<file path="config.mk">
export PLATFORM = ihp-sg13g2
export DESIGN_NAME = euler_integrator
export DESIGN_NICKNAME = d
export VERILOG_FILES = /design/src/rtl/euler_integrator.sv
export SDC_FILE = /design/constraint.sdc
export NUM_CORES = 1
export LEC_CHECK = 0
export BUFFER_PORTS_ARGS = -buffer_cell sg13g2_buf_2
export CAP_MARGIN = 20
export CORE_MARGIN = 20
export CORE_UTILIZATION = 59
export CTS_CLUSTER_SIZE = 7
export DETAILED_ROUTE_END_ITERATION = 12
export GPL_TIMING_DRIVEN = 0
export PLACE_DENSITY_LB_ADDON = 0.2
export REMOVE_ABC_BUFFERS = 1
export SYNTH_ARGS = -nofsm -noshare
export SYNTH_HDL_FRONTEND = slang
export SYNTH_SLANG_ARGS = --single-unit
</file>
<file path="constraint.sdc">
create_clock -name clk -period 1.7 [get_ports clk]
set_input_delay 0.17 -clock clk [delete_from_list [all_inputs] [get_ports clk]]
set_output_delay 0.17 -clock clk [all_outputs]
set_load 0.01 [all_outputs]
</file>
<file path="src/rtl/euler_integrator.sv">
// rtl/euler_integrator.sv - semi-implicit Euler step sequencer driving a combinational Q16.16 ALU
module euler_integrator #(
  parameter int N      = 32,
  parameter int STEP_W = 8
) (
  input  logic              clk,
  input  logic              rst,
  input  logic              start,
  input  logic [N-1:0]      pos_in,
  input  logic [N-1:0]      vel_in,
  input  logic [N-1:0]      acc_in,
  input  logic [N-1:0]      dt_in,
  input  logic [STEP_W-1:0] steps,
  output logic              ready,
  output logic              done,
  output logic [N-1:0]      pos_out,
  output logic [N-1:0]      vel_out,
  output logic [N-1:0]      alu_a,
  output logic [N-1:0]      alu_b,
  output logic [1:0]        alu_op,
  input  logic [N-1:0]      alu_result
);

  localparam logic [1:0] OP_ADD = 2'b00;
  localparam logic [1:0] OP_MUL = 2'b10;

  typedef enum logic [2:0] {
    IDLE   = 3'd0,
    MUL_AV = 3'd1,
    ADD_V  = 3'd2,
    MUL_VP = 3'd3,
    ADD_P  = 3'd4,
    DONE   = 3'd5
  } state_t;

  state_t            state_q, state_d;
  logic [N-1:0]      pos_q, pos_d;
  logic [N-1:0]      vel_q, vel_d;
  logic [N-1:0]      acc_q, acc_d;
  logic [N-1:0]      dt_q, dt_d;
  logic [N-1:0]      tmp_q, tmp_d;
  logic [STEP_W-1:0] cnt_q, cnt_d;
  logic [N-1:0]      pos_out_q, pos_out_d;
  logic [N-1:0]      vel_out_q, vel_out_d;

  always_ff @(posedge clk) begin
    if (rst) begin
      state_q   <= IDLE;
      pos_q     <= '0;
      vel_q     <= '0;
      acc_q     <= '0;
      dt_q      <= '0;
      tmp_q     <= '0;
      cnt_q     <= '0;
      pos_out_q <= '0;
      vel_out_q <= '0;
    end else begin
      state_q   <= state_d;
      pos_q     <= pos_d;
      vel_q     <= vel_d;
      acc_q     <= acc_d;
      dt_q      <= dt_d;
      tmp_q     <= tmp_d;
      cnt_q     <= cnt_d;
      pos_out_q <= pos_out_d;
      vel_out_q <= vel_out_d;
    end
  end

  always_comb begin
    state_d   = state_q;
    pos_d     = pos_q;
    vel_d     = vel_q;
    acc_d     = acc_q;
    dt_d      = dt_q;
    tmp_d     = tmp_q;
    cnt_d     = cnt_q;
    pos_out_d = pos_out_q;
    vel_out_d = vel_out_q;
    alu_a     = '0;
    alu_b     = '0;
    alu_op    = OP_ADD;
    ready     = 1'b0;
    done      = 1'b0;

    case (state_q)
      IDLE: begin
        ready = 1'b1;
        if (start) begin
          pos_d   = pos_in;
          vel_d   = vel_in;
          acc_d   = acc_in;
          dt_d    = dt_in;
          cnt_d   = steps;
          state_d = (steps != '0) ? MUL_AV : DONE;
        end
      end
      MUL_AV: begin
        alu_op  = OP_MUL;
        alu_a   = acc_q;
        alu_b   = dt_q;
        tmp_d   = alu_result;
        state_d = ADD_V;
      end
      ADD_V: begin
        alu_a   = vel_q;
        alu_b   = tmp_q;
        vel_d   = alu_result;
        state_d = MUL_VP;
      end
      // Position uses the velocity just updated in ADD_V (semi-implicit form).
      MUL_VP: begin
        alu_op  = OP_MUL;
        alu_a   = vel_q;
        alu_b   = dt_q;
        tmp_d   = alu_result;
        state_d = ADD_P;
      end
      ADD_P: begin
        alu_a   = pos_q;
        alu_b   = tmp_q;
        pos_d   = alu_result;
        cnt_d   = cnt_q - STEP_W'(1);
        state_d = (cnt_q != STEP_W'(1)) ? MUL_AV : DONE;
      end
      DONE: begin
        done      = 1'b1;
        pos_out_d = pos_q;
        vel_out_d = vel_q;
        state_d   = IDLE;
      end
      default: state_d = IDLE;
    endcase
  end

  assign pos_out = pos_out_q;
  assign vel_out = vel_out_q;

endmodule

</file>
Yosys cells after proc, flatten, opt, wreduce, memory -nomap -nowiden
Cells that the tools add are included.
{"block": "word_totals", "ff_bits": 235, "inputBits": 171, "out_inout_bits": 132}
{"block": "op_classes", "n_addsub": 1, "eq_ne": 7, "mux": 15, "reduce_logical": 10}
{"cell": "32-bit one-hot mux with 2 select lines", "n": 3}
{"cell": "32-bit one-hot mux with 3 select lines", "n": 1}
{"cell": "32-bit 2-to-1 mux", "n": 2}
{"cell": "8-bit one-hot mux with 2 select lines", "n": 1}
{"cell": "3-bit one-hot mux with 5 select lines", "n": 1}
{"cell": "3-bit 2-to-1 mux", "n": 3}
{"cell": "8-bit 2-to-1 mux", "n": 1}
{"cell": "8-bit by 1-bit != test with 1-bit output (second input constant)", "n": 1}
{"cell": "8-bit nonzero test", "n": 1}
{"cell": "8-bit by 1-bit subtractor with 8-bit output (second input constant)", "n": 1}
{"cell": "3-bit by 2-bit == test with 1-bit output (second input constant)", "n": 2}
{"cell": "3-bit == test (second input constant)", "n": 2}
{"cell": "2-bit AND reduction", "n": 3}
{"cell": "2-bit OR reduction", "n": 3}
{"cell": "2-bit nonzero test", "n": 2}
{"cell": "3-bit by 1-bit == test with 1-bit output (second input constant)", "n": 1}
{"cell": "3-bit zero test", "n": 1}
{"cell": "1-bit 2-to-1 mux", "n": 2}
{"cell": "2-bit 2-to-1 mux", "n": 1}
{"cell": "2-bit != test (second input constant)", "n": 1}

Longest topological paths before layout
Gate-level depths: netlist (run 1).
{"block": "depth", "ltp_word": 4, "ltp_mapped": 9}

Worst setup path after synthesis (run 1)
Ideal clock, no wire load.
{"block": "synth_timing", "kind": "register -> output", "start": "reg state_q[2]", "end": "out alu_b[22]", "arrival_time_ps": 856, "t_required_ps": 1530, "slack_ps": 674, "stages_incl_launch_ff": 9, "n_path_buf": 4, "path_cell_list": "dfrbpq_1 buf_8 nand2b_1 buf_2 inv_1 buf_4 buf_2 a22oi_1 inv_1"}
{"block": "synth_between", "elab_chain_cells": 3}
{"item": "from (decl)", "line_no": "36", "text": "state_t state_q, state_d;"}
{"item": "from (signal assigned)", "line_no": "58", "text": "state_q <= state_d;"}
{"item": "3-bit by 2-bit == test with 1-bit output, or another cell as far along", "line_no": "86", "text": "case (state_q)"}
{"item": "2-bit OR reduction (no line)"}
{"item": "32-bit one-hot mux with 2 select lines (*)", "line_no": "86"}
{"item": "to (decl)", "line_no": "19", "text": "output logic [N-1:0] alu_b,"}
Every way passes the cells marked *; elsewhere a longest branch is shown, timed or not.

Final worst setup path (run 1)
{"block": "layout_timing", "start": "reg state_q[1]", "end": "reg vel_out_q[20], in the netlist vel_out[20]"}
{"block": "layout_between", "elab_chain_cells": 1}
{"item": "3-bit == test", "line_no": "86"}
{"item": "to (signal assigned)", "line_no": "66", "text": "vel_out_q <= vel_out_d;"}
{"item": "to (decl)", "line_no": "44", "text": "logic [N-1:0] vel_out_q, vel_out_d;"}
No other way between the ends.
A chain may end at the register's enable or synchronous reset.

==> results of run 1 <==
-- layout make-up --
cell class / instances / area [um2]
flip-flops and latches: 235 / 11500
repair buffers: 498 / 5170
inverters: 38 / 243
tie cells: 236 / 1710
fillers: 1379 / 6190
multi-input cells: 938 / 8420
clock buffers: 50 / 2050
-- worst max path at each step --
stage | startpoint | endpoint | slack [ns] | cells after the start
3_5_place_dp | state_q[1]$_SDFFE_PP0P_ | done | -1.78 | 16
3_3_place_gp | state_q[1]$_SDFFE_PP0P_ | vel_out[14]$_SDFFE_PP0P_ | -5.06 | 5
5_1_grt | state_q[1]$_SDFFE_PP0P_ | alu_b[29] | -0.02 | 11
6_report | state_q[1]$_SDFFE_PP0P_ | vel_out[20]$_SDFFE_PP0P_ | 0.07 | 13
2_1_floorplan | state_q[1]$_SDFFE_PP0P_ | pos_out[0]$_SDFFE_PP0P_ | -1.62 | 5
4_1_cts | state_q[1]$_SDFFE_PP0P_ | done | -0.05 | 14
-- per-stage QoR --
step | hold WS [ns] | power, uW | setup WS (ns)
after detailed placement | 0.289 | 10200 | -1.78
final | 0.0318 | 16300 | 0.0688
after floorplan | 0.223 | 9260 | -1.62
after CTS | 0.0141 | 16100 | -0.0467
after global routing | 0.000816 | 16600 | -0.0216
after global placement | 0.285 | 10100 | -5.06
-- state kept, by name, summed over array words and instances, names as in the netlist --
signal	cells
pos_out	32
dt_q	32
pos_q	32
acc_q	32
vel_out	32
vel_q	32
state_q	3
cnt_q	8
tmp_q	32
-- worst reg2reg max path: stages, from the launching register on --
cell	delay, ns
dfrbpq_2	0.21
buf_16	0.09
nor2b_2	0.08
buf_8	0.10
buf_16	0.07
buf_16	0.06
nand2_2	0.07
buf_8	0.10
buf_16	0.07
inv_4	0.03
buf_1	0.23
buf_2	0.23
nand2_1	0.10
a21oi_1	0.08
-- Yosys cell counts, drive strengths merged, types with 2 or more instances --
cell type / n / area (um2)
nor3: 71 / 659
inv: 38 / 207
or3: 2 / 25.4
nand3b: 2 / 25.4
nand2: 361 / 2630
a221oi: 4 / 58.1
nand2b: 5 / 50.8
a22oi: 66 / 716
mux2: 64 / 1160
buf: 116 / 1400
o21ai: 38 / 345
a21oi: 167 / 1520
nor4: 4 / 43.5
nor2: 143 / 1050
nor2b: 5 / 49.0
dfrbpq: 235 / 11500
-- cell families after synthesis --
logic type	synth area share
other cells	0.000674
buf+inv	0.0747
xor+xnor	0.000674
simple gates	0.212
flops	0.535
mux	0.0539
compound gates	0.123
-- layer usage --
layer,wire length [um],GRT usage
Metal4,5040,0.0112
Metal2,31500,0.387
Metal5,62,0
Metal3,27900,0.237
-- what timing repair did --
action                                  4_1_cts  5_1_grt
pin swaps                                     6       14
resized for setup                           161       24
endpoints found under the setup margin      299      135
setup buffers                                24       25
-- power groups by stage --
stage	registers [uW]	clock network [uW]	logic [uW]
floorplan	8310	0	954
global placement	8380	0	1710
detailed placement	8340	0	1890
CTS	8290	5620	2170
global route	8330	5830	2460
finish	8300	5660	2280
==> results.ini, run 1 <==
[min_path]
hp-class=input pin to flip-flop
min_from=dt_in[12]
min_path_cells=3
holdPathEnd=dt_q[12]$_SDFFE_PP0P_

[place]
place_area_um2=25700
numPortBuffers=301
gp_congestion=0.586
dp_cells=1911
hpwl_um=48500

[route]
ant_nets=0
wl_um=64500
vias_per_cell=5.96
dr_total_vias=11883
drtIter0Drc=900
drc_errors=0
dr.pass1.iters=5
drt-wirelength-per-cell_um=32.3

[worst_setup_path]
crit_type=flip-flop to flip-flop
cpLargestDelayFamily=buffers and inverters
r2r_setup_slack_ns=0.07
crit_arrival_ns=1.80
critPathRequiredTime_ns=1.87
cpPeakStageDelay_ns=0.23
critPathLaunchType=flip-flop
worst_setup_path_end_kind=flip-flop
cp_slowest_cell=buf_1
cp_cell_sequence=buf_16, nor2b_2, buf_8, buf_16, buf_16, nand2_2, buf_8, buf_16, inv_4, buf_1, buf_2, nand2_1, a21oi_1
rr_startpoint=state_q[1]$_SDFFE_PP0P_
critPathMaxFanout=8
r2r_end=vel_out[20]$_SDFFE_PP0P_
crit_path_frequent_cell=buf_16
ff2ff_path_depth=13
crit_buf_inv=9

[floorplanning]
die_area_um2=53400
io_pins=303
start_util=0.610
rows=49
dieWidth_um=231
tap_cells=0
core_um2=35300
die_h_um=231

[power_and_ir_drop]
combPwrFrac=0.141
p_int_uw=12900
switching_share=0.207
power.density_nw_per_um2=558
ir_drop_mv=7.44
switchingPower_uw=3370
clkPwrFrac=0.349
power.share.sequential=0.511
power_leakage_uw=0.610

[timing]
rsz0062_at_grt=true
period_share=0.960
maxSlewViolCount=0
fin_tns_setup_ns=0
setup_violations=0
tightest_slew_ns=0.371
slew_headroom=0.852
fmax_mhz=613
drv_fanout=0
finalHoldViolations=0
fin_worst_skew_ns=0.0142
final_period_minus_worst_setup_slack_ns=1.63

[global_routing]
grt.total_usage=0.154
overflow=0
antenna_found_initial=0
grt_pass1_vias=11582
grt_pass1_wl_um=92600
grt_max_degree=9

[synth]
synth_seq_cells=235
avgSynthCellArea_um2=16.2
synth.distinct_cells=32
syn_inst=1329
synth_flop_cell=dfrbpq_1
ys_seq_area_frac=0.535
yosysWarnings=1
synth_area_um2=21500

[finish]
stdcell_count=1995
area_growth_pct=35.2
nets=2161
final_core_util=0.825
drive_gt1_frac=0.223
final_area_um2=29100
final_common_cell=nand2_1
num_antenna_cells=0
final_cell_mix=nand2_1 (357), buf_2 (328), tiehi (235), dfrbpq_1 (232), a21oi_1 (167)

[clock_network]
clkTransAtPathRegs_ns=0.03
cts_buffer_depth=3
clock-sinks=235
numCtsBuffers=43
cts-hold-fix-buffers=0
insertion_delay_ns=0.31
htree_levels=3
cts_tree=built
cts_root_buffer=buf_8

[run]
cap_viol_max_count=0

[status]
status=finished clean

(Power assumes the default switching activity.)
==> inputs of run 2 (changes only) <==
==> constraint.sdc (replaced) <==
create_clock -name clk -period 1.7 [get_ports clk]
set_input_delay 0.17 -clock clk [delete_from_list [all_inputs] [get_ports clk]]
set_output_delay 0.17 -clock clk [all_outputs]
set_load 0.1 [all_outputs]
==> run 2 against run 1 <==
The flow now finishes with violations (setup timing). Non-clock buffer count is 9 higher. Combinational power is 36% higher. Via count rose by 3.8%. Sequential cell count did not move. Sequential power hardly changed. Register-to-register slack about the same. Utilization is 3.2 points higher. Count of clock-buffer cells in the layout did not move. Maximum frequency down 4.5%. Power increased by 5.1%. Clock power is essentially flat. Largest power group unchanged.
==> results.ini, run 2 (synthesis gave the netlist of run 1 again) <==
[timing]
period_share=1.00  ; +0.0448
drv_fanout=0  ; unchanged
worst_slack_ns=-0.00731  ; -0.0762 ns
maxSlewViolCount=0  ; unchanged
setup_violations=3  ; +3
fin_tns_setup_ns=-0.0161  ; -0.0161 ns
tightest_slew_ns=0.346  ; -0.0251 ns
rsz0062_at_grt=true
hold_ws_ns=0.0314  ; -0.000427 ns
finalHoldViolations=0  ; unchanged
final_period_minus_worst_setup_slack_ns=1.71  ; +0.0762 ns
fin_worst_skew_ns=0.0183  ; +0.00414 ns
slew_headroom=0.862  ; +0.0100
fmax_mhz=586  ; -4.5%

[min_path]
hp-class=input pin to flip-flop
holdPathEnd=dt_q[22]$_SDFFE_PP0P_
min_path_cells=3  ; unchanged
min_from=dt_in[22]

[clock_network]
clkTransAtPathRegs_ns=0.03  ; about the same
clock-sinks=235  ; unchanged
insertion_delay_ns=0.32  ; about the same
cts_root_buffer=buf_8
numCtsBuffers=43  ; unchanged
cts_buffer_depth=3  ; unchanged
cts_tree=built
htree_levels=3  ; unchanged

[worst_setup_path]
ff2ff_path_depth=13  ; unchanged
worst_setup_path_end_kind=primary output
crit_type=flip-flop to primary output
rr_startpoint=state_q[2]$_SDFFE_PP0P_
r2r_end=dt_q[30]$_SDFFE_PP0P_
crit_arrival_ns=1.54  ; -0.26 ns
critPathRequiredTime_ns=1.53  ; -0.34 ns
r2r_setup_slack_ns=0.06  ; about the same
critPathLaunchType=flip-flop
critPathMaxFanout=5  ; -3

[route]
dr.pass1.iters=5  ; unchanged
metal2_length_um=32400  ; +2.8%
dr_total_vias=12334  ; +3.8%
drtIter0Drc=1015  ; +13%
wl_metal4_um=6650  ; +32%
wl_um=67800  ; +5.1%
drt-wirelength-per-cell_um=33.8  ; +4.6%
wl_metal3_um=28700  ; +2.9%
drc_errors=0  ; unchanged
ant_nets=0  ; unchanged
vias_per_cell=6.15  ; +3.3%

[global_routing]
use_metal2=0.408  ; +0.0213
overflow=0  ; unchanged
grt_pass1_wl_um=96800  ; +4.6%
antenna_found_initial=0  ; unchanged
grt_max_degree=9  ; unchanged
use_metal4=0.0162  ; +0.00495
grtUsagemetal3=0.243  ; +0.00582
grt.total_usage=0.162  ; +0.00746
busiest_layer=Metal2
grt_pass1_vias=11843  ; +2.3%

[finish]
final_area_um2=30200  ; +3.9%
drive_gt1_frac=0.235  ; +0.0115
n_fill_cell=1218  ; -12%
num_antenna_cells=0  ; unchanged
stdcell_count=2004  ; +0.45%
final_common_cell=nand2_1
final_cell_mix=nand2_1 (356), buf_2 (281), tiehi (235), dfrbpq_1 (232), a21oi_1 (167)
nets=2170  ; +0.42%
area_growth_pct=40.5

[status]
status=complete, but fails checks
violations=setup timing

[power_and_ir_drop]
power_leakage_uw=0.595  ; -2.4%
power.density_nw_per_um2=565  ; +1.2%
ir_drop_mv=14.4  ; +93%

[place]
place_area_um2=25700  ; unchanged
hpwl_um=48500  ; unchanged
dp_cells=1911  ; unchanged
numPortBuffers=301  ; unchanged
place_worst_setup_slack_ns=-1.92  ; -0.134 ns
gp_congestion=0.586  ; unchanged

[floorplanning]
io_pins=303  ; unchanged
rows=49  ; unchanged
core_um2=35300  ; unchanged
dieWidth_um=231  ; unchanged
die_area_um2=53400  ; unchanged
start_util=0.610  ; unchanged
tap_cells=0  ; unchanged
die_h_um=231  ; unchanged

[run]
cap_viol_max_count=0  ; unchanged

## run 2: per-stage QoR
| stage | utilization | total power [uW] |
|---|---|---|
| 2_1_floorplan | - | 9750 |
| 3_3_place_gp | 0.696 | 10600 |
| 3_5_place_dp | 0.729 | 10700 |
| 4_1_cts | 0.847 | 16800 |
| 5_1_grt | 0.857 | 17400 |
| 6_report | 0.857 | 17100 |
## run 2: timing repair
item	CTS	global route
endpoints found under the setup margin	300	182
endpoints found under the hold margin	0	0
hold buffers	0	0
gates resized for setup	281	53
pin swaps	28	17
setup buffers	36	22
cloned	0	0
## run 2: worst max-delay path by stage
stage                                 start                 endpoint  slack [ns]
floorplan           state_q[1]$_SDFFE_PP0P_  pos_out[0]$_SDFFE_PP0P_       -1.90
global route        state_q[2]$_SDFFE_PP0P_                alu_b[21]       -0.09
finish              state_q[2]$_SDFFE_PP0P_                alu_b[13]      -0.007
CTS                 state_q[1]$_SDFFE_PP0P_                     done       -0.04
detailed placement  state_q[1]$_SDFFE_PP0P_                     done       -1.92
global placement    state_q[1]$_SDFFE_PP0P_                     done       -5.21
## run 2: report_power, final
group	internal, uW	switching, uW	total [uW]
Combinational	1200	1900	3100
Sequential	8100	207	8310
Clock	3830	1850	5680
Total	13100	3960	17100
## run 2: metal layers
layer,vias up,part of all wire
Metal5,-,0.00069
Metal4,13,0.098
Metal3,823,0.42
Metal2,5767,0.48
Metal1,5731,-
## run 2: layout make-up
cell class | count | area [um2] | share of cell area
Clock buffer | 50 | 2050 | 0.0678
Inverter | 38 | 259 | 0.00858
Multi-Input combinational cell | 938 | 8420 | 0.278
Sequential cell | 235 | 11500 | 0.381
Tie cell | 236 | 1710 | 0.0566
Timing Repair Buffer | 507 | 6290 | 0.208
## run 2: critical path: stages (launching register included)
cell and delay (ns):
dfrbpq_2 0.19, buf_8 0.08, buf_16 0.07, nor2_2 0.07, nand2_2 0.12, buf_8 0.11
buf_16 0.07, nand2_2 0.06, buf_8 0.10, buf_16 0.07, a22oi_1 0.08, inv_1 0.08
buf_8 0.12
==> inputs of run 3 (changes only) <==
--- a/config.mk
+++ b/config.mk
@@ -17,3 +17,4 @@
 export SYNTH_ARGS = -nofsm -noshare
 export SYNTH_HDL_FRONTEND = slang
 export SYNTH_SLANG_ARGS = --single-unit
+export TNS_END_PERCENT = 50
==> run 3 against run 2 <==
The flow still finishes with violations (setup timing). Worst setup slack got worse by 0.027 ns. Via count grew 0.77%. Power up 0.33%. Sequential cell count stayed put. Register-to-register slack worse by 0.04 ns. Critical path type unchanged.
==> results.ini, run 3 (synthesis gave the netlist of run 1 again) <==
[route]
drc_errors=0  ; unchanged
drt-wirelength-per-cell_um=34.5  ; +2.0%
wl_um=69300  ; +2.2%
ant_nets=0  ; unchanged
dr.pass1.iters=5  ; unchanged
dr_total_vias=12429  ; +0.77%
metal2_length_um=33000  ; +1.8%
wl_metal4_um=7130  ; +7.3%
wl_metal3_um=29000  ; +1.3%
vias_per_cell=6.19  ; +0.62%
drtIter0Drc=1097  ; +8.1%

[finish]
area_growth_pct=41.5
n_fill_cell=1182  ; -3.0%
final_area_um2=30500  ; +0.76%
nets=2173  ; +0.14%
num_antenna_cells=0  ; unchanged
drive_gt1_frac=0.237  ; +0.00264
final_common_cell=nand2_1
final_cell_mix=nand2_1 (353), buf_2 (273), tiehi (235), dfrbpq_1 (232), a21oi_1 (166)

[worst_setup_path]
crit_arrival_ns=1.56  ; +0.02 ns
crit_type=flip-flop to primary output
worst_setup_path_end_kind=primary output
critPathRequiredTime_ns=1.53  ; about the same
ff2ff_path_depth=14  ; +1
critPathMaxFanout=8  ; +3
critPathLaunchType=flip-flop

[timing]
fmax_mhz=576  ; -1.6%
maxSlewViolCount=0  ; unchanged
final_period_minus_worst_setup_slack_ns=1.73  ; +0.0274 ns
hold_ws_ns=0.0309  ; -0.000513 ns
rsz0062_at_grt=true
tightest_slew_ns=0.341  ; -0.00525 ns
fin_worst_skew_ns=0.0175  ; -0.000856 ns
setup_violations=4  ; +1
drv_fanout=0  ; unchanged
finalHoldViolations=0  ; unchanged
period_share=1.02  ; +0.0161
slew_headroom=0.864  ; +0.00209
worst_slack_ns=-0.0347  ; -0.0274 ns

[power_and_ir_drop]
power.density_nw_per_um2=563  ; -0.42%
power.share.sequential=0.485  ; about the same
power_leakage_uw=0.591  ; -0.66%
combPwrFrac=0.183  ; +0.002
p_int_uw=13200  ; +0.14%
switching_share=0.233  ; +0.00148
finalPower_uw=17100  ; +0.33%
ir_drop_mv=13.5  ; -6.3%
clkPwrFrac=0.332  ; about the same
switchingPower_uw=3990  ; +0.98%

[min_path]
hp-class=input pin to flip-flop
min_path_cells=3  ; unchanged

[place]
hpwl_um=48500  ; unchanged
numPortBuffers=301  ; unchanged
gp_congestion=0.586  ; unchanged
place_area_um2=25700  ; unchanged
place_worst_setup_slack_ns=-1.92  ; unchanged

[floorplanning]
die_area_um2=53400  ; unchanged
rows=49  ; unchanged
core_um2=35300  ; unchanged
tap_cells=0  ; unchanged
io_pins=303  ; unchanged
dieWidth_um=231  ; unchanged
die_h_um=231  ; unchanged
start_util=0.610  ; unchanged

[global_routing]
grt_pass1_vias=11860  ; +0.14%
grt_max_degree=9  ; unchanged
grt_pass1_wl_um=97000  ; +0.18%
antenna_found_initial=0  ; unchanged
overflow=0  ; unchanged
grt.total_usage=0.162  ; +0.000339

[run]
cap_viol_max_count=0  ; unchanged

[status]
violations=setup timing
status=complete, but fails checks

[clock_network]
cts_buffer_depth=3  ; unchanged
clkTransAtPathRegs_ns=0.03  ; about the same
numCtsBuffers=43  ; unchanged
htree_levels=3  ; unchanged
cts_root_buffer=buf_8
clock-sinks=235  ; unchanged
insertion_delay_ns=0.32  ; about the same
cts_tree=built

run 3: cell count changes in the layout (fill, tap and decap cells not counted):
| cell | delta |
|---|---|
| buf_1 | +1 |
| buf_2 | -8 |
| nand2_1 | -3 |
| buf_8 | +1 |
| a21oi_2 | +1 |
| nand2_2 | +3 |
| a21oi_1 | -1 |
| buf_16 | +4 |
| buf_4 | +5 |
run 3: per-layer routing:
layer	track usage	vias up	part of all wire
Metal1	-	5737	-
Metal5	0.000128	-	0.0013
Metal2	0.408	5818	0.48
Metal4	0.0169	17	0.10
Metal3	0.243	857	0.42
run 3: path summary, 6_finish.rpt:
path | startpoint | end | slack (ns)
worst max-delay path | state_q[2]$_SDFFE_PP0P_ | alu_b[2] | -0.03
worst min-delay path | dt_in[22] | dt_q[22]$_SDFFE_PP0P_ | 0.03
worst min register to register | pos_out[6]$_SDFFE_PP0P_ | pos_out[6]$_SDFFE_PP0P_ | 0.29
worst max register to register | state_q[2]$_SDFFE_PP0P_ | dt_q[4]$_SDFFE_PP0P_ | 0.02
run 3: final cells by class:
cell class                      instances  area (um2)  area share
Tie cell                              236        1710      0.0562
Clock buffer                           50        2050      0.0673
Sequential cell                       235       11500       0.378
Inverter                               38         259     0.00851
Timing Repair Buffer                  510        6500       0.213
Multi-Input combinational cell        938        8440       0.277
run 3: through the flow:
stage                     utilization  TNS (ns)  std cells
after CTS                       0.848    -0.455       1985
after detailed placement        0.729   -289.55       1911
after global routing            0.863     -1.78       2007
final                           0.863   -0.0873       2007
after floorplan                     -   -296.26       1447
after global placement          0.696   -838.55       1748
run 3: worst max-delay path, cell delays in order, from the launching register on:
cell      delay, ns
dfrbpq_2       0.19
buf_8          0.08
buf_16         0.07
nor2_2         0.08
nand2_2        0.12
buf_8          0.11
buf_16         0.07
nand2_2        0.07
buf_8          0.11
buf_16         0.08
a22oi_1        0.07
inv_1          0.08
buf_8          0.12
run 3: power groups by stage:
stage               clock [uW]  sequential [uW]  combinational [uW]
finish                    5700             8310                3130
global route              5840             8340                3310
CTS                       5620             8290                2940
detailed placement           0             8340                2380
global placement             0             8380                2200
floorplan                    0             8330                1430
run 3: timing repair:
item	CTS	global route
hold buffers	0	0
setup endpoints to repair	300	182
setup buffers	36	24
hold endpoints to repair	0	0
pin swaps	28	14
resized for setup	284	70
